The PDK used here is IHP SG13G2 with a modified .lib file: the timing, capacitance and power values were changed, while the .lef, .gds and wire RC files are unchanged. All results below are for the modified .lib, and differ from what the original PDK gives.

**src/rtl/temp_display_pkg.sv**
```systemverilog
// Shared types and constants for the temperature display stage.
// Holds the conversion FSM encoding and the active-low seven-segment decode.
package temp_display_pkg;

    localparam int DIGITS = 3;
    localparam int IN_W   = 9;
    localparam int BCD_W  = 4 * DIGITS;

    typedef enum logic [1:0] {
        IDLE  = 2'd0,
        SHIFT = 2'd1,
        DONE  = 2'd2
    } conv_state_e;

    localparam logic [1:0] ST_IDLE  = 2'd0;
    localparam logic [1:0] ST_SHIFT = 2'd1;
    localparam logic [1:0] ST_DONE  = 2'd2;

    // Segment order {g,f,e,d,c,b,a}, a lit segment is 0.
    localparam logic [6:0] SEG_BLANK = 7'h7F;
    localparam logic [6:0] SEG_0 = 7'h40;
    localparam logic [6:0] SEG_1 = 7'h79;
    localparam logic [6:0] SEG_2 = 7'h24;
    localparam logic [6:0] SEG_3 = 7'h30;
    localparam logic [6:0] SEG_4 = 7'h19;
    localparam logic [6:0] SEG_5 = 7'h12;
    localparam logic [6:0] SEG_6 = 7'h02;
    localparam logic [6:0] SEG_7 = 7'h78;
    localparam logic [6:0] SEG_8 = 7'h00;
    localparam logic [6:0] SEG_9 = 7'h10;

    function automatic logic [6:0] seg_decode(input logic [3:0] d);
        logic [6:0] s;
        case (d)
            4'd0:    s = SEG_0;
            4'd1:    s = SEG_1;
            4'd2:    s = SEG_2;
            4'd3:    s = SEG_3;
            4'd4:    s = SEG_4;
            4'd5:    s = SEG_5;
            4'd6:    s = SEG_6;
            4'd7:    s = SEG_7;
            4'd8:    s = SEG_8;
            4'd9:    s = SEG_9;
            default: s = SEG_BLANK;
        endcase
        return s;
    endfunction

endpackage

```
**src/rtl/temp_display_bin2bcd_seq.sv**
```systemverilog
// Iterative double-dabble: 9-bit binary to three BCD digits, one shift per cycle.
// Latency 10 cycles from start to done; start outside IDLE is ignored (no backpressure).
module bin2bcd_seq
    import temp_display_pkg::*;
(
    input  logic        clk,
    input  logic        rst,
    input  logic        start,
    input  logic [8:0]  bin,
    output logic [11:0] bcd,
    output logic        done
);

    logic [1:0]       state;
    logic [BCD_W-1:0] acc;
    logic [BCD_W-1:0] adj;
    logic [IN_W-1:0]  sr;
    logic [3:0]       cnt;

    always_comb begin
        adj = acc;
        for (int i = 0; i < DIGITS; i++) begin
            if (acc[4*i +: 4] >= 4'd5)
                adj[4*i +: 4] = acc[4*i +: 4] + 4'd3;
        end
    end

    always_ff @(posedge clk or negedge rst) begin
        if (!rst) begin
            state <= ST_IDLE;
            acc   <= '0;
            sr    <= '0;
            cnt   <= '0;
            bcd   <= '0;
            done  <= 1'b0;
        end else begin
            done <= 1'b0;
            case (state)
                ST_IDLE: begin
                    if (start) begin
                        sr    <= bin;
                        acc   <= '0;
                        cnt   <= 4'(IN_W);
                        state <= ST_SHIFT;
                    end
                end
                ST_SHIFT: begin
                    acc <= {adj[BCD_W-2:0], sr[IN_W-1]};
                    sr  <= {sr[IN_W-2:0], 1'b0};
                    cnt <= cnt - 4'd1;
                    if (cnt == 4'd1)
                        state <= ST_DONE;
                end
                ST_DONE: begin
                    bcd   <= acc;
                    done  <= 1'b1;
                    state <= ST_IDLE;
                end
                default: state <= ST_IDLE;
            endcase
        end
    end

endmodule

```
**src/rtl/temp_display.sv**
```systemverilog
// Periodic BCD conversion of promedio driving a 3-digit multiplexed active-low display.
// Latency: bcd/valid 10 cycles after each update tick; display registers lag by 1 cycle; no backpressure.
// Leading-zero blanking is enabled by defining TEMP_DISPLAY_BLANK_EN.
module temp_display
    import temp_display_pkg::*;
#(
    parameter int UPDATE_DIV = 5_000_000,
    parameter int SCAN_DIV   = 50_000
) (
    input  logic        clk,
    input  logic        rst,
    input  logic [8:0]  promedio,
    output logic [6:0]  seg,
    output logic [2:0]  an,
    output logic [11:0] bcd,
    output logic        valid
);

    localparam int UW = $clog2(UPDATE_DIV);
    localparam int SW = $clog2(SCAN_DIV);

    if (UPDATE_DIV < 16) begin : g_bad_update_div
        $error("UPDATE_DIV must be at least 16");
    end
    if (SCAN_DIV < 2) begin : g_bad_scan_div
        $error("SCAN_DIV must be at least 2");
    end

    logic [UW-1:0] upd_cnt;
    logic [SW-1:0] scan_cnt;
    logic [1:0]    idx;
    logic          tick;
    logic [3:0]    digit;
    logic          blank;

    assign tick = (upd_cnt == UW'(UPDATE_DIV - 1));

    always_ff @(posedge clk or negedge rst) begin
        if (!rst) begin
            upd_cnt <= '0;
        end else if (tick) begin
            upd_cnt <= '0;
        end else begin
            upd_cnt <= upd_cnt + 1'b1;
        end
    end

    bin2bcd_seq u_conv (
        .clk   (clk),
        .rst   (rst),
        .start (tick),
        .bin   (promedio),
        .bcd   (bcd),
        .done  (valid)
    );

    always_ff @(posedge clk or negedge rst) begin
        if (!rst) begin
            scan_cnt <= '0;
            idx      <= 2'd0;
        end else if (scan_cnt == SW'(SCAN_DIV - 1)) begin
            scan_cnt <= '0;
            idx      <= (idx == 2'd2) ? 2'd0 : idx + 2'd1;
        end else begin
            scan_cnt <= scan_cnt + 1'b1;
        end
    end

    always_comb begin
        case (idx)
            2'd1:    digit = bcd[7:4];
            2'd2:    digit = bcd[11:8];
            default: digit = bcd[3:0];
        endcase
`ifdef TEMP_DISPLAY_BLANK_EN
        // Tens only blanks when the whole upper part is zero, so "105" keeps its 0.
        blank = ((idx == 2'd2) && (bcd[11:8] == 4'd0)) ||
                ((idx == 2'd1) && (bcd[11:4] == 8'd0));
`else
        blank = 1'b0;
`endif
    end

    always_ff @(posedge clk or negedge rst) begin
        if (!rst) begin
            an  <= 3'b111;
            seg <= SEG_BLANK;
        end else if (blank) begin
            an  <= 3'b111;
            seg <= SEG_BLANK;
        end else begin
            an  <= ~(3'b001 << idx);
            seg <= seg_decode(digit);
        end
    end

endmodule

```
**config.mk**
```make
export PLATFORM = ihp-sg13g2
export DESIGN_NAME = temp_display
export DESIGN_NICKNAME = d
export VERILOG_FILES = /design/src/rtl/temp_display_pkg.sv /design/src/rtl/temp_display_bin2bcd_seq.sv /design/src/rtl/temp_display.sv
export SDC_FILE = /design/constraint.sdc
export NUM_CORES = 1
export LEC_CHECK = 0
export ABC_AREA = 0
export BUFFER_PORTS_ARGS = -buffer_cell sg13g2_buf_4
export CAP_MARGIN = 10
export CORE_MARGIN = 17
export CORE_UTILIZATION = 23
export DETAILED_ROUTE_END_ITERATION = 8
export HOLD_SLACK_MARGIN = 0.1
export LIB_FILES = /design/modified/sg13g2_stdcell_typ_1p20V_25C.lib
export PLACE_DENSITY_LB_ADDON = 0.08
export SKIP_LAST_GASP = 1
export SLEW_MARGIN = 30
export SYNTH_ARGS = -nofsm -noshare
export SYNTH_HDL_FRONTEND = slang
export SYNTH_HIERARCHICAL = 1
export SYNTH_SLANG_ARGS = --single-unit
```
**constraint.sdc**
```tcl
create_clock -name clk -period 2 [get_ports clk]
set_clock_uncertainty 0.2 [all_clocks]
set_input_delay 0.3 -clock clk [delete_from_list [all_inputs] [get_ports clk]]
set_output_delay 0.3 -clock clk [all_outputs]
set_load 0.005 [all_outputs]
```
**ihp-sg13g2_excerpts/config.mk**
```make
# Some lines of ihp-sg13g2/config.mk
# The design's config.mk overrides what is set with ?=.
export DONT_USE_CELLS += \
sg13g2_lgcp_1 \
sg13g2_sighold \
sg13g2_slgcp_1 \
sg13g2_dfrbp_2
export IO_PLACER_V ?= Metal2
export IO_PLACER_H ?= Metal3
export CORE_MARGIN ?= 17.5
export PLACE_DENSITY ?= 0.65
export MIN_ROUTING_LAYER    ?= Metal2
export MAX_ROUTING_LAYER    ?= Metal5
```
**ihp-sg13g2_excerpts/tech.lef**
```lef
# Some lines of ihp-sg13g2/lef/sg13g2_tech.lef
LAYER Metal2
  TYPE ROUTING ;
  DIRECTION VERTICAL ;
  PITCH 0.48 ;
  WIDTH 0.20 ;
END Metal2
LAYER Metal3
  TYPE ROUTING ;
  DIRECTION HORIZONTAL ;
  PITCH 0.42 ;
  WIDTH 0.20 ;
END Metal3
LAYER Metal4
  TYPE ROUTING ;
  DIRECTION VERTICAL ;
  PITCH 0.48 ;
  WIDTH 0.20 ;
END Metal4
LAYER Metal5
  TYPE ROUTING ;
  DIRECTION HORIZONTAL ;
  PITCH 0.42 ;
  WIDTH 0.20 ;
END Metal5
# Some lines of ihp-sg13g2/lef/sg13g2_stdcell.lef
SITE CoreSite
  CLASS CORE ;
  SIZE 0.48 BY 3.78 ;
END CoreSite
```
**ihp-sg13g2_excerpts/setRC.tcl**
```tcl
# Some lines of ihp-sg13g2/setRC.tcl
# Resistance in kohm and capacitance in pF, per um of wire. Final timing uses extracted values instead.
set_layer_rc -layer Metal2 -resistance 2.53519E-03 -capacitance 1.69121E-04
set_layer_rc -layer Metal3 -resistance 1.54329E-03 -capacitance 1.82832E-04
set_layer_rc -layer Metal4 -resistance 6.31424E-04 -capacitance 1.66454E-04
set_layer_rc -layer Metal5 -resistance 6.84051E-04 -capacitance 8.57431E-05
set_wire_rc -signal -resistance 2.07259E-03 -capacitance 1.73072E-04
set_wire_rc -clock -resistance 2.48603E-03 -capacitance 1.44812E-04
```
**ihp-sg13g2_excerpts/modified/cells.lib**
```liberty
/* Modified .lib (not the original IHP SG13G2 values) */
/* An excerpt, not the whole library; the values are the modified ones that the flow read. It holds,
   for a selection of cell families, the type with the most total area after synthesis of run 1.
   Some cells of the worst setup path after layout of run 1 are included. Delay tables are given for
   some arcs of that path, cut to the rows and columns near its slews and loads. Further tables are
   examples, with their first few index points only. Other cells, attributes and tables are omitted.
   */
/* /design/modified/sg13g2_stdcell_typ_1p20V_25C.lib (modified) */
library (sg13g2_stdcell_typ_1p20V_25C) {
  delay_model : table_lookup;
  capacitive_load_unit (1,pf);
  leakage_power_unit : "1pW";
  time_unit : "1ns";
  voltage_unit : "1V";
  nom_voltage : 1.2;
  power_lut_template (POWER_7x7ds1) {
    variable_1 : input_transition_time;
    variable_2 : total_output_net_capacitance;
  }
  lu_table_template (TIMING_DELAY_7x7ds1) {
    variable_1 : input_net_transition;
    variable_2 : total_output_net_capacitance;
  }
  power_lut_template (passive_POWER_7x1ds1) {
    variable_1 : input_transition_time;
  }
  cell (sg13g2_a21oi_1) {
    area : 9.072;
    cell_leakage_power : 112.187;
    pin (Y) {
      direction : "output";
      function : "!((A1*A2)+B1)";
      max_capacitance : 0.3;
      timing () {
        related_pin : "A1";
        timing_sense : negative_unate;
        timing_type : combinational;
        cell_rise (TIMING_DELAY_7x7ds1) {
          index_1 ("0.0186, 0.0966, 0.174");
          index_2 ("0.001, 0.0234, 0.039");
          values ( \
            "0.0576995, 0.219805, 0.330545", \
            "0.0893568, 0.259729, 0.370991", \
            "0.106686, 0.293296, 0.405974" \
          );
        }
      }
    }
    pin (A1) {
      direction : "input";
      capacitance : 0.00280295;
      rise_capacitance : 0.00277691;
      fall_capacitance : 0.00282899;
    }
    pin (A2) {
      direction : "input";
      capacitance : 0.00283603;
      rise_capacitance : 0.00287911;
      fall_capacitance : 0.00279294;
    }
    pin (B1) {
      direction : "input";
      capacitance : 0.00267681;
      rise_capacitance : 0.00274238;
      fall_capacitance : 0.00261124;
    }
  }
  cell (sg13g2_and2_1) {
    area : 9.072;
    cell_leakage_power : 136.234;
    pin (X) {
      direction : "output";
      function : "(A*B)";
      max_capacitance : 0.3;
      timing () {
        related_pin : "A";
        timing_sense : positive_unate;
        timing_type : combinational;
        cell_rise (TIMING_DELAY_7x7ds1) {
          index_1 ("0.0186, 0.0966");
          index_2 ("0.001, 0.0234, 0.039");
          values ( \
            "0.0682864, 0.139134, 0.184149", \
            "0.101442, 0.173292, 0.218228" \
          );
        }
      }
    }
    pin (A) {
      direction : "input";
      capacitance : 0.00310192;
      rise_capacitance : 0.00310413;
      fall_capacitance : 0.0030997;
    }
    pin (B) {
      direction : "input";
      capacitance : 0.00309407;
      rise_capacitance : 0.00315919;
      fall_capacitance : 0.00302894;
    }
  }
  cell (sg13g2_buf_1) {
    area : 7.2576;
    pin (X) {
      direction : "output";
      function : "A";
      max_capacitance : 0.3;
      timing () {
        related_pin : "A";
        timing_sense : positive_unate;
        timing_type : combinational;
        cell_fall (TIMING_DELAY_7x7ds1) {
          index_1 ("0.0186, 0.0966, 0.174");
          index_2 ("0.001, 0.0234, 0.039");
          values ( \
            "0.0669268, 0.137022, 0.181323", \
            "0.108561, 0.180513, 0.224898", \
            "0.133885, 0.207599, 0.252123" \
          );
        }
      }
    }
    pin (A) {
      direction : "input";
      capacitance : 0.00219549;
      rise_capacitance : 0.00222395;
      fall_capacitance : 0.00216703;
    }
  }
  cell (sg13g2_buf_8) {
    area : 23.5872;
    cell_leakage_power : 616.494;
    pin (X) {
      direction : "output";
      function : "A";
      max_capacitance : 2.4;
    }
    pin (A) {
      direction : "input";
      capacitance : 0.00830881;
      rise_capacitance : 0.00844758;
      fall_capacitance : 0.00817004;
    }
  }
  cell (sg13g2_dfrbpq_1) {
    area : 48.9888;
    cell_leakage_power : 597.304;
    pin (Q) {
      direction : "output";
      function : "IQ";
      max_capacitance : 0.3;
      timing () {
        related_pin : "CLK";
        timing_sense : non_unate;
        timing_type : rising_edge;
        cell_fall (TIMING_DELAY_7x7ds1) {
          index_1 ("0.0186, 0.0966");
          index_2 ("0.001, 0.0234");
          values ( \
            "0.171256, 0.232121", \
            "0.213002, 0.274007" \
          );
        }
      }
    }
    pin (CLK) {
      direction : "input";
      capacitance : 0.00288047;
      rise_capacitance : 0.00308812;
      fall_capacitance : 0.0026382;
      internal_power () {
        rise_power (passive_POWER_7x1ds1) {
          index_1 ("0.0186, 0.0966");
          values ( \
            "0.012041, 0.0116199" \
          );
        }
      }
    }
    pin (D) {
      direction : "input";
      capacitance : 0.0014764;
      rise_capacitance : 0.00146591;
      fall_capacitance : 0.00148691;
    }
    pin (RESET_B) {
      direction : "input";
      capacitance : 0.00529013;
      rise_capacitance : 0.00530045;
      fall_capacitance : 0.00528152;
    }
    ff (IQ,IQN) {
      clear : "RESET_B'";
      clocked_on : "CLK";
      next_state : "D";
    }
  }
  cell (sg13g2_inv_1) {
    area : 5.4432;
    cell_leakage_power : 62.3732;
    pin (Y) {
      direction : "output";
      function : "!(A)";
      max_capacitance : 0.3;
      timing () {
        related_pin : "A";
        timing_sense : negative_unate;
        timing_type : combinational;
        cell_rise (TIMING_DELAY_7x7ds1) {
          index_1 ("0.0186, 0.0966, 0.174");
          index_2 ("0.001, 0.0234");
          values ( \
            "0.0180969, 0.0747093", \
            "0.0350534, 0.112094", \
            "0.0435242, 0.141706" \
          );
        }
      }
    }
    pin (A) {
      direction : "input";
      capacitance : 0.0028101;
      rise_capacitance : 0.00286082;
      fall_capacitance : 0.0027594;
    }
  }
  cell (sg13g2_mux2_1) {
    area : 18.144;
    cell_leakage_power : 229.095;
    pin (X) {
      direction : "output";
      function : "(!S*A0)+(S*A1)";
      max_capacitance : 0.3;
      timing () {
        related_pin : "A0";
        timing_sense : positive_unate;
        timing_type : combinational;
        cell_rise (TIMING_DELAY_7x7ds1) {
          index_1 ("0.0186, 0.0966");
          index_2 ("0.001, 0.0234");
          values ( \
            "0.0948702, 0.179673", \
            "0.137516, 0.222718" \
          );
        }
      }
      internal_power () {
        related_pin : "S";
        rise_power (POWER_7x7ds1) {
          index_1 ("0.0186, 0.0966, 0.174");
          index_2 ("0.001, 0.0234");
          values ( \
            "0.0102568, 0.0106868", \
            "0.0101535, 0.0105618", \
            "0.0101183, 0.0104465" \
          );
        }
      }
    }
    pin (A0) {
      direction : "input";
      capacitance : 0.00250249;
      rise_capacitance : 0.00254071;
      fall_capacitance : 0.00246427;
    }
    pin (A1) {
      direction : "input";
      capacitance : 0.00259615;
      rise_capacitance : 0.00263421;
      fall_capacitance : 0.00255809;
    }
    pin (S) {
      direction : "input";
      capacitance : 0.00454528;
      rise_capacitance : 0.00458693;
      fall_capacitance : 0.00450363;
    }
  }
  cell (sg13g2_nand2_1) {
    area : 7.2576;
    cell_leakage_power : 51.9972;
    pin (Y) {
      direction : "output";
      function : "!(A*B)";
      max_capacitance : 0.3;
    }
    pin (A) {
      direction : "input";
      capacitance : 0.00317452;
      rise_capacitance : 0.0032204;
      fall_capacitance : 0.00312864;
    }
    pin (B) {
      direction : "input";
      capacitance : 0.00327593;
      rise_capacitance : 0.00340563;
      fall_capacitance : 0.00314622;
    }
  }
  cell (sg13g2_nand4_1) {
    area : 10.8864;
    pin (Y) {
      direction : "output";
      function : "!(A*B*C*D)";
      max_capacitance : 0.3;
      timing () {
        related_pin : "C";
        timing_sense : negative_unate;
        timing_type : combinational;
        cell_fall (TIMING_DELAY_7x7ds1) {
          index_1 ("0.0966, 0.174, 0.3294");
          index_2 ("0.001, 0.0234");
          values ( \
            "0.094356, 0.258392", \
            "0.110487, 0.281853", \
            "0.134313, 0.323992" \
          );
        }
      }
    }
    pin (A) {
      direction : "input";
      capacitance : 0.00315813;
      rise_capacitance : 0.00319272;
      fall_capacitance : 0.00312354;
    }
    pin (B) {
      direction : "input";
      capacitance : 0.00331137;
      rise_capacitance : 0.00341768;
      fall_capacitance : 0.00320506;
    }
    pin (C) {
      direction : "input";
      capacitance : 0.00333198;
      rise_capacitance : 0.00345226;
      fall_capacitance : 0.00321169;
    }
    pin (D) {
      direction : "input";
      capacitance : 0.00329927;
      rise_capacitance : 0.0034334;
      fall_capacitance : 0.00316516;
    }
  }
  cell (sg13g2_nor2_1) {
    area : 7.2576;
    cell_leakage_power : 58.8757;
    pin (Y) {
      direction : "output";
      function : "!(A+B)";
      max_capacitance : 0.3;
    }
    pin (A) {
      direction : "input";
      capacitance : 0.0031319;
      rise_capacitance : 0.00310255;
      fall_capacitance : 0.00316126;
    }
    pin (B) {
      direction : "input";
      capacitance : 0.00300663;
      rise_capacitance : 0.00308255;
      fall_capacitance : 0.0029307;
    }
  }
  cell (sg13g2_nor3_2) {
    area : 16.3296;
    pin (Y) {
      direction : "output";
      function : "!(A+B+C)";
      max_capacitance : 0.6;
      timing () {
        related_pin : "B";
        timing_sense : negative_unate;
        timing_type : combinational;
        cell_rise (TIMING_DELAY_7x7ds1) {
          index_1 ("0.0186, 0.0966, 0.174, 0.3294");
          index_2 ("0.001, 0.0468");
          values ( \
            "0.0588747, 0.245149", \
            "0.0812117, 0.271624", \
            "0.0944625, 0.295454", \
            "0.110853, 0.340955" \
          );
        }
      }
    }
    pin (A) {
      direction : "input";
      capacitance : 0.00593248;
      rise_capacitance : 0.00586473;
      fall_capacitance : 0.00600023;
    }
    pin (B) {
      direction : "input";
      capacitance : 0.00592435;
      rise_capacitance : 0.00592265;
      fall_capacitance : 0.00592604;
    }
    pin (C) {
      direction : "input";
      capacitance : 0.00573901;
      rise_capacitance : 0.00591544;
      fall_capacitance : 0.00556256;
    }
  }
  cell (sg13g2_o21ai_1) {
    area : 9.072;
    cell_leakage_power : 86.1152;
    pin (Y) {
      direction : "output";
      function : "!((A1+A2)*B1)";
      max_capacitance : 0.3;
      timing () {
        related_pin : "A1";
        timing_sense : negative_unate;
        timing_type : combinational;
        cell_rise (TIMING_DELAY_7x7ds1) {
          index_1 ("0.0186, 0.0966");
          index_2 ("0.001, 0.0234");
          values ( \
            "0.0942465, 0.315314", \
            "0.134441, 0.361005" \
          );
        }
      }
    }
    pin (A1) {
      direction : "input";
      capacitance : 0.00404586;
      rise_capacitance : 0.00415702;
      fall_capacitance : 0.0039347;
    }
    pin (A2) {
      direction : "input";
      capacitance : 0.00400872;
      rise_capacitance : 0.00423305;
      fall_capacitance : 0.00378439;
    }
    pin (B1) {
      direction : "input";
      capacitance : 0.00385156;
      rise_capacitance : 0.00395954;
      fall_capacitance : 0.00374357;
    }
  }
  cell (sg13g2_or2_1) {
    area : 9.072;
    cell_leakage_power : 89.6181;
    pin (X) {
      direction : "output";
      function : "(A+B)";
      max_capacitance : 0.3;
      timing () {
        related_pin : "B";
        timing_sense : positive_unate;
        timing_type : combinational;
        cell_fall (TIMING_DELAY_7x7ds1) {
          index_1 ("0.0186, 0.0966");
          index_2 ("0.001, 0.0234, 0.039");
          values ( \
            "0.10752, 0.188494, 0.233314", \
            "0.147471, 0.229526, 0.274753" \
          );
        }
      }
    }
    pin (A) {
      direction : "input";
      capacitance : 0.00199969;
      rise_capacitance : 0.00199203;
      fall_capacitance : 0.00200733;
    }
    pin (B) {
      direction : "input";
      capacitance : 0.00186067;
      rise_capacitance : 0.00190266;
      fall_capacitance : 0.00181867;
    }
  }
  cell (sg13g2_xnor2_1) {
    area : 14.5152;
    cell_leakage_power : 122.703;
    pin (Y) {
      direction : "output";
      function : "!(A^B)";
      max_capacitance : 0.3;
      timing () {
        related_pin : "A";
        timing_sense : non_unate;
        timing_type : combinational;
        cell_rise (TIMING_DELAY_7x7ds1) {
          index_1 ("0.0186, 0.0966");
          index_2 ("0.001, 0.0234");
          values ( \
            "0.0750666, 0.257253", \
            "0.113074, 0.301645" \
          );
        }
      }
      internal_power () {
        related_pin : "B";
        rise_power (POWER_7x7ds1) {
          index_1 ("0.0186, 0.0966, 0.174");
          index_2 ("0.001, 0.0234");
          values ( \
            "0.00787511, 0.00784238", \
            "0.0075413, 0.00769737", \
            "0.00754682, 0.00771117" \
          );
        }
      }
    }
    pin (A) {
      direction : "input";
      capacitance : 0.0069148;
      rise_capacitance : 0.00695563;
      fall_capacitance : 0.00687398;
    }
    pin (B) {
      direction : "input";
      capacitance : 0.00625862;
      rise_capacitance : 0.00628482;
      fall_capacitance : 0.00623242;
    }
  }
}
```
Results with the modified .lib:
Cells and area after synthesis of run 1, for the excerpt's cell types
- instances and area (cell type ; count ; area (sq um)):
    dfrbpq_1 ; 91 ; 4458.0
    mux2_1 ; 23 ; 417.3
    xnor2_1 ; 24 ; 348.4
    o21ai_1 ; 29 ; 263.1
    nand2_1 ; 34 ; 246.8
    nor2_1 ; 32 ; 232.2
    inv_1 ; 32 ; 174.2
    a21oi_1 ; 16 ; 145.2
    buf_8 ; 6 ; 141.5
    nand4_1 ; 13 ; 141.5
    and2_1 ; 12 ; 108.9
    or2_1 ; 9 ; 81.6
    nor3_2 ; 2 ; 32.7
    buf_1 ; 2 ; 14.5
    other types (19) ; 95 ; 1057.4
    total ; 420 ; 7863.2

Cell delays on the worst setup path of the routed design of run 1
Extracted parasitics: loads include the wires, and delays are computed at the effective capacitance, not at the whole load.
- path type: register to register
- launch clock arrival: 0.3818 ns
- arcs (cell type ; timing arc ; edges ; wire delay to the input (ns) ; slew at the input (ns) ; fanout ; load (pF) ; cell delay (ns) ; arrival at the output (ns)):
    dfrbpq_1 ; CLK -> Q ; rise -> fall ; 0.0000 ; 0.0392 ; 3 ; 0.0166 ; 0.2246 ; 0.6064
    or2_1 ; B -> X ; fall -> fall ; 0.0002 ; 0.0654 ; 1 ; 0.0059 ; 0.1492 ; 0.7557
    nor4_1 ; B -> Y ; fall -> rise ; 0.0001 ; 0.0447 ; 1 ; 0.0049 ; 0.1506 ; 0.9063
    nand4_1 ; C -> Y ; rise -> fall ; 0.0000 ; 0.1295 ; 2 ; 0.0115 ; 0.1798 ; 1.0862
    nor3_2 ; B -> Y ; fall -> rise ; 0.0002 ; 0.1472 ; 2 ; 0.0092 ; 0.1252 ; 1.2115
    o21ai_1 ; A2 -> Y ; rise -> fall ; 0.0001 ; 0.1014 ; 2 ; 0.0082 ; 0.1379 ; 1.3495
    buf_4 ; A -> X ; fall -> fall ; 0.0001 ; 0.0977 ; 6 ; 0.0307 ; 0.1535 ; 1.5032
    buf_1 ; A -> X ; fall -> fall ; 0.0008 ; 0.0494 ; 3 ; 0.0143 ; 0.1254 ; 1.6293
    o21ai_1 ; A1 -> Y ; fall -> rise ; 0.0001 ; 0.0674 ; 1 ; 0.0065 ; 0.1749 ; 1.8043
    nand2_1 ; B -> Y ; rise -> fall ; 0.0001 ; 0.1415 ; 1 ; 0.0019 ; 0.0652 ; 1.8696
- arrival time: 1.8696 ns
- required time: 2.0589 ns
- path slack: 0.1892 ns

Results with the modified .lib:
==> impl_results.md, run 1 <==
* Leading post-synthesis cells by cell area: dfrbpq_1, mux2_1, xnor2_1, o21ai_1, nand2_1
* Least-Margin Pin Slew at ~0.32 ns
* Yosys warns at 4
* Number of clock sinks at 91
* Net Sw Frac at 0.131
* CTS tree: built
* Core area at around 0.033 mm^2
* Worst min path class: flip-flop to flip-flop
* Synth cell types at 33
* Leak at 1260 nW
* Largest area contributor in the netlist: dfrbpq_1
* DRT Metal2 WL at about 6.5 mm
* Fin. Hold Viols at 0
* Pint at slightly above 4 mW
* Crit path DAT at 1.87 ns
* F_max at 0.552 GHz
* XOR/XNOR Fraction of Synth Area at 0.0683
* Cell Pwr Density at around 500 mW/mm^2
* Iter 0 DRT Violations at 90
* Register Area at 0.00446 mm^2
* Fin nets at 508
* Ordered cell list for the critical path: or2_1 -> nor4_1 -> nand4_1 -> nor3_2 -> o21ai_1 -> buf_4 -> buf_1 -> o21ai_1 -> nand2_1
* Seq/Total Area, Yosys at 0.567
* Synthesized cell area at 0.00786 mm^2
* P&R area growth vs syn at 18.6%
* Metal3 WL at approximately 6.9 mm
* # fillers at 2,228
* Vias in the first global route at 3,402
* Largest stage delay on the critical path at 0.22 ns
* Die W at 219 um
* Post-DR vias/cell at 6.18
* Multi-input logic area at 0.00298 mm^2
* Relative slew margins at 0.874
* Post-synthesis area per instance at 18.7 um^2
* # port buffers at 33
* Total wire length at 13.4 mm
* Detail Route Antenna Nets at 0
* FF-to-FF setup slack at 0.19 ns
* TritonRoute pass-1 iters at 4
* Clock Pin Slew Worst Setup and Hold Paths at 0.04 ns
* Worst setup SP type: flip-flop
* Max-fanout violation count at 1
* Endpoint type of the worst setup path: flip-flop
* Status: complete, but fails checks
* Seq pwr share at 0.563
* CP Max Fanout at 6
* RSZ-0062 raised after global routing: no
* Max clock buf depth at 2
* Slew Limit Fails at 0
* Share of cells above drive strength 1 at 0.146
* Synth top area share at 0.567
* Yosys reg bits at slightly above 90
* Setup violations, final at 0
* Row count at 48
* Worst-Skew Late Latency at 0.39 ns
* Final period utilization at 0.905
* Combinational Power Share at 0.014
* Setup TNS at 0 ns
* GRT Util Overall at 0.0402
* Largest net degree at the start of global routing at 17
* Top delay family on crit path: simple AND/OR/NAND/NOR gates
* Clk pwr share at 0.423
* Routability congestion estimate at 0.487
* Psw at 0.606 mW
* Max Cap Violations at 0
* CTS Buf Count at 17
* Multiplexer share of the synthesized area at 0.0531
* CTS H-Tree Depth at 4
* Synth Flop Type: dfrbpq_1
* Post-Syn Nets at 431
* WS Path Type: flip-flop to flip-flop
* Total Power at 4.64 mW
* Violated checks: max-fanout violations
* Final Critical Period at around 1.8 ns
* Critical path data required time at 2.06 ns
* Post-Syn Instances at 420
* Clock root cell: buf_8
* Crit-path most repeated cell: o21ai_1
* Largest family of logic cells by synthesized area: simple AND/OR/NAND/NOR gates
* Peak supply drop at 5.68 mV
* Die area at 0.0479 mm^2
* Simple-Gate Fraction of Synth Area at 0.183
* DRC Markers at 0
* Vias at a little over 3,000
* Io pins at 34
* Total grt overflow at 0
* DR WL Metal4 at 119 um
* CP max stage cell: dfrbpq_1
* Initial core utilization at 0.235
* First-pass GRT wire length at approximately 22 mm
* Height of the chip at 219 um
* Compound-Gate Fraction of Synth Area at 0.0724
* Initial antenna violation count at 0
* CP Buf/Inv Count at 2
* HPWL Detailed at 10.1 mm
* DR WL/cell at 26.9 um
* # Taps at 0
* Antenna cells at 0
==> through the flow <==
step                worst slack (ns)  utilization  cells  hold slack (ns)  instance area (um^2)
finish                         0.189        0.279    500            0.127                  9320
floorplan                      0.273            -    420            0.103                  7860
detailed placement             0.143        0.250    467            0.121                  8370
global placement               0.208        0.250    467            0.117                  8370
global route                  0.0241        0.279    500            0.156                  9320
CTS                            0.149        0.278    499            0.134                  9310
==> power by group through the flow <==
stage / clock network (mW) / registers [mW] / logic [mW]
2_1_floorplan: 0 / 2.64 / 0.00374
3_3_place_gp: 0 / 2.64 / 0.0529
3_5_place_dp: 0 / 2.64 / 0.0526
4_1_cts: 2.01 / 2.61 / 0.0667
5_1_grt: 2.07 / 2.61 / 0.0712
6_report: 1.96 / 2.61 / 0.0644
==> cell families after synthesis <==
kind of cell / after synthesis
mux: 23
compound gates: 59
flops: 91
xor+xnor: 37
simple gates: 161
buf+inv: 49
==> sequential cells by signal (all words and copies together), names as in the netlist <==
| signal | flops |
|---|---|
| an | 3 |
| idx | 2 |
| scan_cnt | 16 |
| seg | 7 |
| u_conv/acc | 12 |
| u_conv/bcd | 12 |
| u_conv/cnt | 4 |
| u_conv/done | 1 |
| u_conv/sr | 9 |
| u_conv/state | 2 |
| upd_cnt | 23 |
==> worst register-to-register path: stages (launching register included) <==
cell	delay (ns)
dfrbpq_1	0.22
or2_1	0.15
nor4_1	0.15
nand4_1	0.18
nor3_2	0.13
o21ai_1	0.14
buf_4	0.15
buf_1	0.13
o21ai_1	0.18
nand2_1	0.07
==> cell usage in the layout, fill, tap and decap left out, drive strengths merged, types with 16 or more instances in the layout <==
cell type  synthesis  final
buf               17     82
o21ai             29     29
inv               32     37
a21oi             17     17
xnor2             24     24
mux2              23     23
nor2              32     32
dfrbpq            91     91
nand2             34     34
nand2b            16     16
==> path summary, 6_finish.rpt <==
kind	startpoint	endpoint	depth (start not counted)
min in group asynchronous	rst	u_conv/acc[8]	2
min	u_conv/sr[8]	u_conv/sr[8]	2
min reg2reg	u_conv/sr[8]	u_conv/sr[8]	2
max in group asynchronous	rst	upd_cnt[14]	4
max	upd_cnt[16]	u_conv/acc[3]	9
max reg2reg	upd_cnt[16]	u_conv/acc[3]	9
==> per-layer routing <==
metal | GRT usage | share of wire
Metal2 | 0.0883 | 0.48
Metal4 | 0 | 0.0089
Metal3 | 0.0737 | 0.51
Metal5 | 0 | 0
==> cell usage after synthesis (3+ instances only) <==
cell	n
mux2_1	23
nand2b_1	15
and2_1	12
buf_4	5
nor3_1	10
nand4_1	13
nand3_1	12
buf_2	4
a22oi_1	10
dfrbpq_1	91
buf_8	6
nor4_1	7
xnor2_1	24
nor2b_1	5
or2_1	9
nor2_1	32
a21o_1	3
nand2_1	34
and3_1	3
inv_1	32
xor2_1	13
o21ai_1	29
a21oi_1	16
==> area by class of cell <==
cell class                 count  share of cell area
sequential                    91               0.478
inverter                      32              0.0187
clock inverter                 5             0.00292
clock buffer                  17              0.0804
multi-input combinational    280               0.319
timing repair buffer          75               0.101
==> repair_timing <==
| action | 4_1_cts | 5_1_grt |
|---|---|---|
| hold buffers | 10 | 0 |
| hold endpoints to repair | 15 | 0 |
| setup buffers | 0 | 1 |
| setup endpoints to repair | 0 | 2 |
| resized for setup | 0 | 1 |
Power figures use the tool's default switching activity.
==> run 2, diff against run 1 <==
--- a/config.mk
+++ b/config.mk
@@ -12,3 +12,5 @@
 export CORE_UTILIZATION = 23
+export CTS_CLUSTER_SIZE = 4
 export DETAILED_ROUTE_END_ITERATION = 8
+export GPL_TIMING_DRIVEN = 0
 export HOLD_SLACK_MARGIN = 0.1
==> constraint.sdc (replaced) <==
create_clock -name clk -period 2 [get_ports clk]
set_clock_uncertainty 0.2 [all_clocks]
set_input_delay 0.2 -clock clk [delete_from_list [all_inputs] [get_ports clk]]
set_output_delay 0.2 -clock clk [all_outputs]
set_load 0.005 [all_outputs]
Results with the modified .lib:
==> run 2 against run 1 <==
The run still ends with max-fanout violations unresolved. Worst hold slack worse by 0.0080 ns. Setup slack worse by 0.094 ns. Register-to-register slack worse by 0.09 ns. Cell count up 6.6%. Design area up 5.0%. Largest cell class unchanged. Highest routed layer unchanged.
==> impl_results.md, run 2 (synthesized netlist as in run 1, its figures left out) <==
* Status: complete, but fails checks (unchanged)
* Violated checks: max-fanout violations (unchanged)
* Cell Pwr Density at 474 mW/mm^2 (was 497 mW/mm^2)
* Final Critical Period at 1.90 ns (was 1.81 ns)
* # port buffers at 33 (unchanged)
* Max-fanout violation count at 1 (unchanged)
* DR WL/cell at 27.6 um (was 26.9 um)
* Core area at 0.0334 mm^2 (unchanged)
* HPWL Detailed at 10.8 mm (was 10.1 mm)
* Clock Pin Slew Worst Setup and Hold Paths at 0.04 ns (about the same)
* CTS tree: built (unchanged)
* Relative slew margins at 0.865 (was 0.874)
* Height of the chip at 219 um (unchanged)
* Setup violations, final at 0 (unchanged)
* Max Cap Violations at 0 (unchanged)
* Routability congestion estimate at 0.486 (was 0.487)
* Max clock buf depth at 2 (unchanged)
* CP Max Fanout at 8 (was 6)
* WS Path Type: flip-flop to flip-flop (unchanged)
* Post-DR vias/cell at 5.94 (was 6.18)
* RSZ-0062 raised after global routing: yes (was no)
* Commonest non-fill, non-tap cells in the layout: dfrbpq_1, buf_1, buf_4 (was dfrbpq_1, inv_1, buf_4)
* Vias at 3,165 (was 3,091)
* Vias in the first global route at 3,441 (was 3,402)
* # fillers at 2,235 (was 2,228)
* Top reg by flops: upd_cnt (unchanged)
* Clock root cell: buf_8 (unchanged)
* Final WS setup at 0.0954 ns (was 0.189 ns)
* Most common library cell in the layout ignoring fill and taps: dfrbpq_1 (unchanged)
* Die area at 0.0479 mm^2 (unchanged)
* GRT Util Overall at 0.0433 (was 0.0402)
* Io pins at 34 (unchanged)
* Share of cells above drive strength 1 at 0.176 (was 0.146)
* Total wire length at 14.7 mm (was 13.4 mm)
* Peak supply drop at 6.16 mV (was 5.68 mV)
* Antenna cells at 0 (unchanged)
* Fin. Hold Viols at 0 (unchanged)
* First-pass GRT wire length at 23.1 mm (was 21.8 mm)
* Worst-Skew Late Latency at 0.39 ns (about the same)
* Number of clock sinks at 91 (unchanged)
* Post-Layout Cell Count at 533 (was 500)
* Largest register FFs at 23 (unchanged)
* Reg2Reg Depth at 10 (was 9)
* Setup WS pre-CTS at -0.480 ns (was 0.143 ns)
* Hold Crit Depth at 1 (was 2)
* Fin nets at 541 (was 508)
* Critical path data required time at 2.06 ns (about the same)
* Least-Margin Pin Slew at 0.338 ns (was 0.315 ns)
* CTS H-Tree Depth at 4 (unchanged)
* Endpoint type of the worst setup path: flip-flop (unchanged)
* Total Power at 4.64 mW (about the same)
* Row count at 48 (unchanged)
* Largest net degree at the start of global routing at 17 (unchanged)
* Detail Route Antenna Nets at 0 (unchanged)
* Initial core utilization at 0.235 (unchanged)
* Die W at 219 um (unchanged)
* Leak at 1240 nW (was 1260 nW)
* Design Area, Final at 0.00979 mm^2 (was 0.00932 mm^2)
* Biggest registers after layout: upd_cnt: 23 flops, scan_cnt: 16 flops (unchanged)
* Slew Limit Fails at 0 (unchanged)
* Hold Slack at 0.119 ns (was 0.127 ns)
* CTS Buf Count at 17 (unchanged)
* DRC Markers at 0 (unchanged)
* Final period utilization at 0.952 (was 0.905)
* Initial antenna violation count at 0 (unchanged)
* TritonRoute pass-1 iters at 4 (unchanged)
* Placed cell area at 0.00854 mm^2 (was 0.00837 mm^2)
* Total grt overflow at 0 (unchanged)
* # Taps at 0 (unchanged)
* P&R area growth vs syn at 24.5% (was 18.6%)
* F_max at 0.525 GHz (was 0.552 GHz)
* Cells after DPL at 480 (was 467)
* Crit path DAT at 1.96 ns (was 1.87 ns)
* Iter 0 DRT Violations at 102 (was 90)
* Worst min path class: flip-flop to flip-flop (unchanged)
* Worst setup SP type: flip-flop (unchanged)
[run 2: changes by cell type in the layout (fill, tap and decap cells not counted)]
| cell | change |
|---|---|
| buf_1 | +25 |
| buf_16 | +2 |
| buf_2 | -2 |
| buf_4 | +2 |
| buf_8 | +7 |
| dfrbpq_1 | -10 |
| dfrbpq_2 | +10 |
| dlygate4sd3_1 | -1 |
| nand2_1 | -1 |
| nand2_2 | +1 |
| nor4_1 | -1 |
| nor4_2 | +1 |
[run 2: path summary, 6_finish.rpt]
check / startpoint / end / slack (ns)
max in group asynchronous: rst / seg[4] / 0.63
setup reg to reg: upd_cnt[1] / u_conv/acc[11] / 0.1
hold / removal: upd_cnt[0] / upd_cnt[0] / 0.12
setup / recovery: upd_cnt[1] / u_conv/acc[11] / 0.1
hold reg to reg: upd_cnt[0] / upd_cnt[0] / 0.12
min in group asynchronous: rst / seg[6] / 0.17
[run 2: per-stage QoR]
stage	setup TNS [ns]	util
floorplan	0	-
global placement	-1.20	0.249
detailed placement	-7.16	0.255
CTS	0	0.288
global route	-0.188	0.293
finish	0	0.293
[run 2: repair_timing]
item | in CTS | in global routing
hold buffers | 9 | 0
setup buffers | 17 | 8
gates resized for setup | 18 | 13
setup endpoints to repair | 28 | 21
endpoints found under the hold margin | 9 | 0
pin swaps | 4 | 16
[run 2: worst max-delay path, cell delays in order (launching register included)]
cell and delay (ns):
dfrbpq_1 0.27, and4_1 0.22, nand3_1 0.16, nor3_2 0.15, buf_8 0.14, o21ai_1 0.09
buf_4 0.16, buf_8 0.11, buf_16 0.10, o21ai_1 0.12, nand2_1 0.06
[run 2: area by class of cell]
type                            instances  area [um^2]  area share
Timing Repair Buffer                   91         1100       0.113
Clock inverter                          5         27.2     0.00278
Sequential cell                        91         4480       0.457
Buffer                                 17          265      0.0271
Inverter                               32          174      0.0178
Multi-Input combinational cell        280         2990       0.306
Clock buffer                           17          749      0.0766
[run 2: metal layers]
layer,global-route usage,routed length [um]
Metal5,0,0
Metal4,0,58
Metal3,0.0749,7030
Metal2,0.101,7640
[run 2: where the power goes]
group,switching [mW],total (mW),internal (mW)
sequential,0,2.61,2.61
clock,0.574,1.96,1.39
combinational,0.0338,0.0629,0.0290
==> run 3, diff against run 2 <==
- CELL_PAD_IN_SITES_DETAIL_PLACEMENT: default -> 2
- CELL_PAD_IN_SITES_GLOBAL_PLACEMENT: default -> 2
- CTS_BUF_LIST: default -> sg13g2_buf_16
Results with the modified .lib:
==> run 3 against run 2 <==
Sequential power barely moved. Flip-flop and latch count did not move. Combinational power fell by 2%. Critical path depth rose by 4. The run still ends with max-fanout violations unresolved. Non-clock buffer count fell by 3. Critical path type unchanged. Cell count fell by 0.56%.
==> impl_results.md, run 3 (synthesized netlist as in run 1, its figures left out) <==
* Final Critical Period at 1.85 ns (was 1.90 ns)
* Endpoint type of the worst setup path: flip-flop (unchanged)
* Total Power at 4.67 mW (was 4.64 mW)
* Grt peak-use layer: Metal2 (unchanged)
* WS Path Type: flip-flop to flip-flop (unchanged)
* P&R area growth vs syn at 24.1% (was 24.5%)
* Vias at 3,303 (was 3,165)
* Slew Limit Fails at 0 (unchanged)
* Total grt overflow at 0 (unchanged)
* Initial core utilization at 0.235 (unchanged)
* Io pins at 34 (unchanged)
* Clk pwr share at 0.427 (was 0.423)
* Combinational Power Share at 0.013 (was 0.014)
* Die W at 219 um (unchanged)
* Psw at 0.621 mW (was 0.608 mW)
* # fillers at 2,287 (was 2,235)
* Least-Margin Pin Slew at 0.347 ns (was 0.338 ns)
* Antenna cells at 0 (unchanged)
* Violated checks: max-fanout violations (unchanged)
* CTS H-Tree Depth at 4 (unchanged)
* Post-DR vias/cell at 6.23 (was 5.94)
* Iter 0 DRT Violations at 73 (was 102)
* F_max at 0.541 GHz (was 0.525 GHz)
* Hold EP: u_conv/sr[3] (was upd_cnt[0])
* Vias in the first global route at 3,696 (was 3,441)
* Most common library cell in the layout ignoring fill and taps: dfrbpq_1 (unchanged)
* # port buffers at 33 (unchanged)
* Multi-input logic area at 0.00299 mm^2 (unchanged)
* CTS tree: built (unchanged)
* Startpoint of the worst hold path: u_conv/sr[3] (was upd_cnt[0])
* First-pass GRT wire length at 25.3 mm (was 23.1 mm)
* Placed cell area at 0.00852 mm^2 (was 0.00854 mm^2)
* Crit path DAT at 1.79 ns (was 1.96 ns)
* Height of the chip at 219 um (unchanged)
* Metal3 global-route usage at 0.0765 (was 0.0749)
* Detail Route Antenna Nets at 0 (unchanged)
* GRT Util Overall at 0.0469 (was 0.0433)
* Biggest registers after layout: upd_cnt: 23 flops, scan_cnt: 16 flops (unchanged)
* HPWL Detailed at 11.8 mm (was 10.8 mm)
* Peak supply drop at 15.8 mV (was 6.16 mV)
* RR Endpoint: upd_cnt[6] (was u_conv/acc[11])
* Leak at 1230 nW (was 1240 nW)
* Setup violations, final at 0 (unchanged)
* Worst setup SP type: flip-flop (unchanged)
* Core area at 0.0334 mm^2 (unchanged)
* Pint at 4.05 mW (was 4.03 mW)
* Routability congestion estimate at 0.480 (was 0.486)
* FF-to-FF setup slack at 0.15 ns (was 0.1 ns)
* Reg2Reg Depth at 14 (was 10)
* Start of the worst register-to-register path: upd_cnt[16] (was upd_cnt[1])
* Max-fanout violation count at 1 (unchanged)
* CP Max Fanout at 2 (was 8)
* Fin nets at 538 (was 541)
* Status: complete, but fails checks (unchanged)
* Row count at 48 (unchanged)
* Fin. Hold Viols at 0 (unchanged)
* TritonRoute pass-1 iters at 4 (unchanged)
* Max Cap Violations at 0 (unchanged)
* Worst-Skew Late Latency at 0.28 ns (was 0.39 ns)
* Hold Crit Depth at 2 (was 1)
* Share of cells above drive strength 1 at 0.172 (was 0.176)
* Worst min path class: flip-flop to flip-flop (unchanged)
* Final core occ at 0.292 (was 0.293)
* Total wire length at 16.1 mm (was 14.7 mm)
* Relative slew margins at 0.862 (was 0.865)
* Die area at 0.0479 mm^2 (unchanged)
* RSZ-0062 raised after global routing: yes (unchanged)
* Final period utilization at 0.925 (was 0.952)
* Cell Pwr Density at 479 mW/mm^2 (was 474 mW/mm^2)
* Largest net degree at the start of global routing at 17 (unchanged)
* Number of clock sinks at 91 (unchanged)
* Largest register FFs at 23 (unchanged)
* GRT Metal4 Usage at 0 (unchanged)
* # Taps at 0 (unchanged)
* Net Sw Frac at 0.133 (was 0.131)
* Clock Pin Slew Worst Setup and Hold Paths at 0.03 ns (was 0.04 ns)
* Metal2 Resource Use GR at 0.115 (was 0.101)
* Design Area, Final at 0.00976 mm^2 (was 0.00979 mm^2)
* CTS Buf Count at 17 (unchanged)
* Max clock buf depth at 2 (unchanged)
* Initial antenna violation count at 0 (unchanged)
* Seq pwr share at 0.560 (was 0.563)
* Critical path data required time at 1.94 ns (was 2.06 ns)
* Register Area at 0.00448 mm^2 (unchanged)
* DR WL/cell at 30.4 um (was 27.6 um)
* Commonest non-fill, non-tap cells in the layout: dfrbpq_1, buf_1, buf_4 (unchanged)
* Clock root cell: buf_16 (was buf_8)
* DRC Markers at 0 (unchanged)
* Top reg by flops: upd_cnt (unchanged)
* Hold Slack at 0.137 ns (was 0.119 ns)
==> run 3: cell types whose count changed in the layout (fill, tap and decap cells not counted) <==
cell   previous run  this run
buf_2             8         6
buf_4            39        38
==> run 3: area by class of cell <==
cell class | count | area share
clock inverter | 5 | 0.00279
inverter | 32 | 0.0179
buffer | 17 | 0.0272
timing repair buffer | 88 | 0.108
clock buffer | 17 | 0.0790
sequential | 91 | 0.459
multi-input combinational | 280 | 0.307
==> run 3: worst max-delay path, cell delays in order (launching register included) <==
cell	delay [ns]
dfrbpq_2	0.21
or2_1	0.14
nor4_2	0.11
nand4_1	0.14
buf_1	0.12
buf_1	0.08
buf_1	0.08
buf_1	0.08
buf_1	0.08
buf_1	0.08
buf_1	0.10
buf_1	0.09
buf_1	0.08
nand3_1	0.04
o21ai_1	0.07
==> run 3: layer usage <==
| layer | wire length [um] | share of wire |
|---|---|---|
| Metal3 | 7290 | 0.45 |
| Metal5 | 0 | 0 |
| Metal2 | 8600 | 0.53 |
| Metal4 | 197 | 0.012 |
==> run 3: timing repair <==
item | CTS | global route
pin swaps | 2 | 11
gates resized for setup | 4 | 24
hold endpoints to repair | 9 | 0
setup endpoints to repair | 16 | 24
hold buffers | 9 | 0
setup buffers | 12 | 11
cloned | 0 | 0
==> run 3: power by group through the flow <==
stage / Clock [mW] / Sequential [mW] / Combinational [mW]
after floorplan: 0 / 2.64 / 0.00374
after global placement: 0 / 2.64 / 0.0421
after detailed placement: 0 / 2.64 / 0.0514
after CTS: 2.05 / 2.61 / 0.0640
after global routing: 2.11 / 2.61 / 0.0691
final: 2.00 / 2.62 / 0.0616
==> run 3: how the worst max path moves through the flow <==
stage	slack (ns)	to	cells after the start	from
2_1_floorplan	0.27	u_conv/acc[11]	9	upd_cnt[16]
3_3_place_gp	-0.16	u_conv/acc[11]	9	upd_cnt[18]
3_5_place_dp	-0.19	u_conv/acc[11]	10	upd_cnt[18]
4_1_cts	0.01	seg[3]	8	idx[1]
5_1_grt	-0.02	upd_cnt[6]	14	upd_cnt[16]
6_report	0.15	upd_cnt[6]	14	upd_cnt[16]
==> run 3: stage by stage <==
step	setup TNS [ns]	setup slack (ns)	std cells
after floorplan	0	0.273	420
after global placement	-2.37	-0.165	453
after detailed placement	-1.97	-0.185	478
after CTS	0	0.0145	521
after global routing	-0.0998	-0.0186	530
final	0	0.151	530
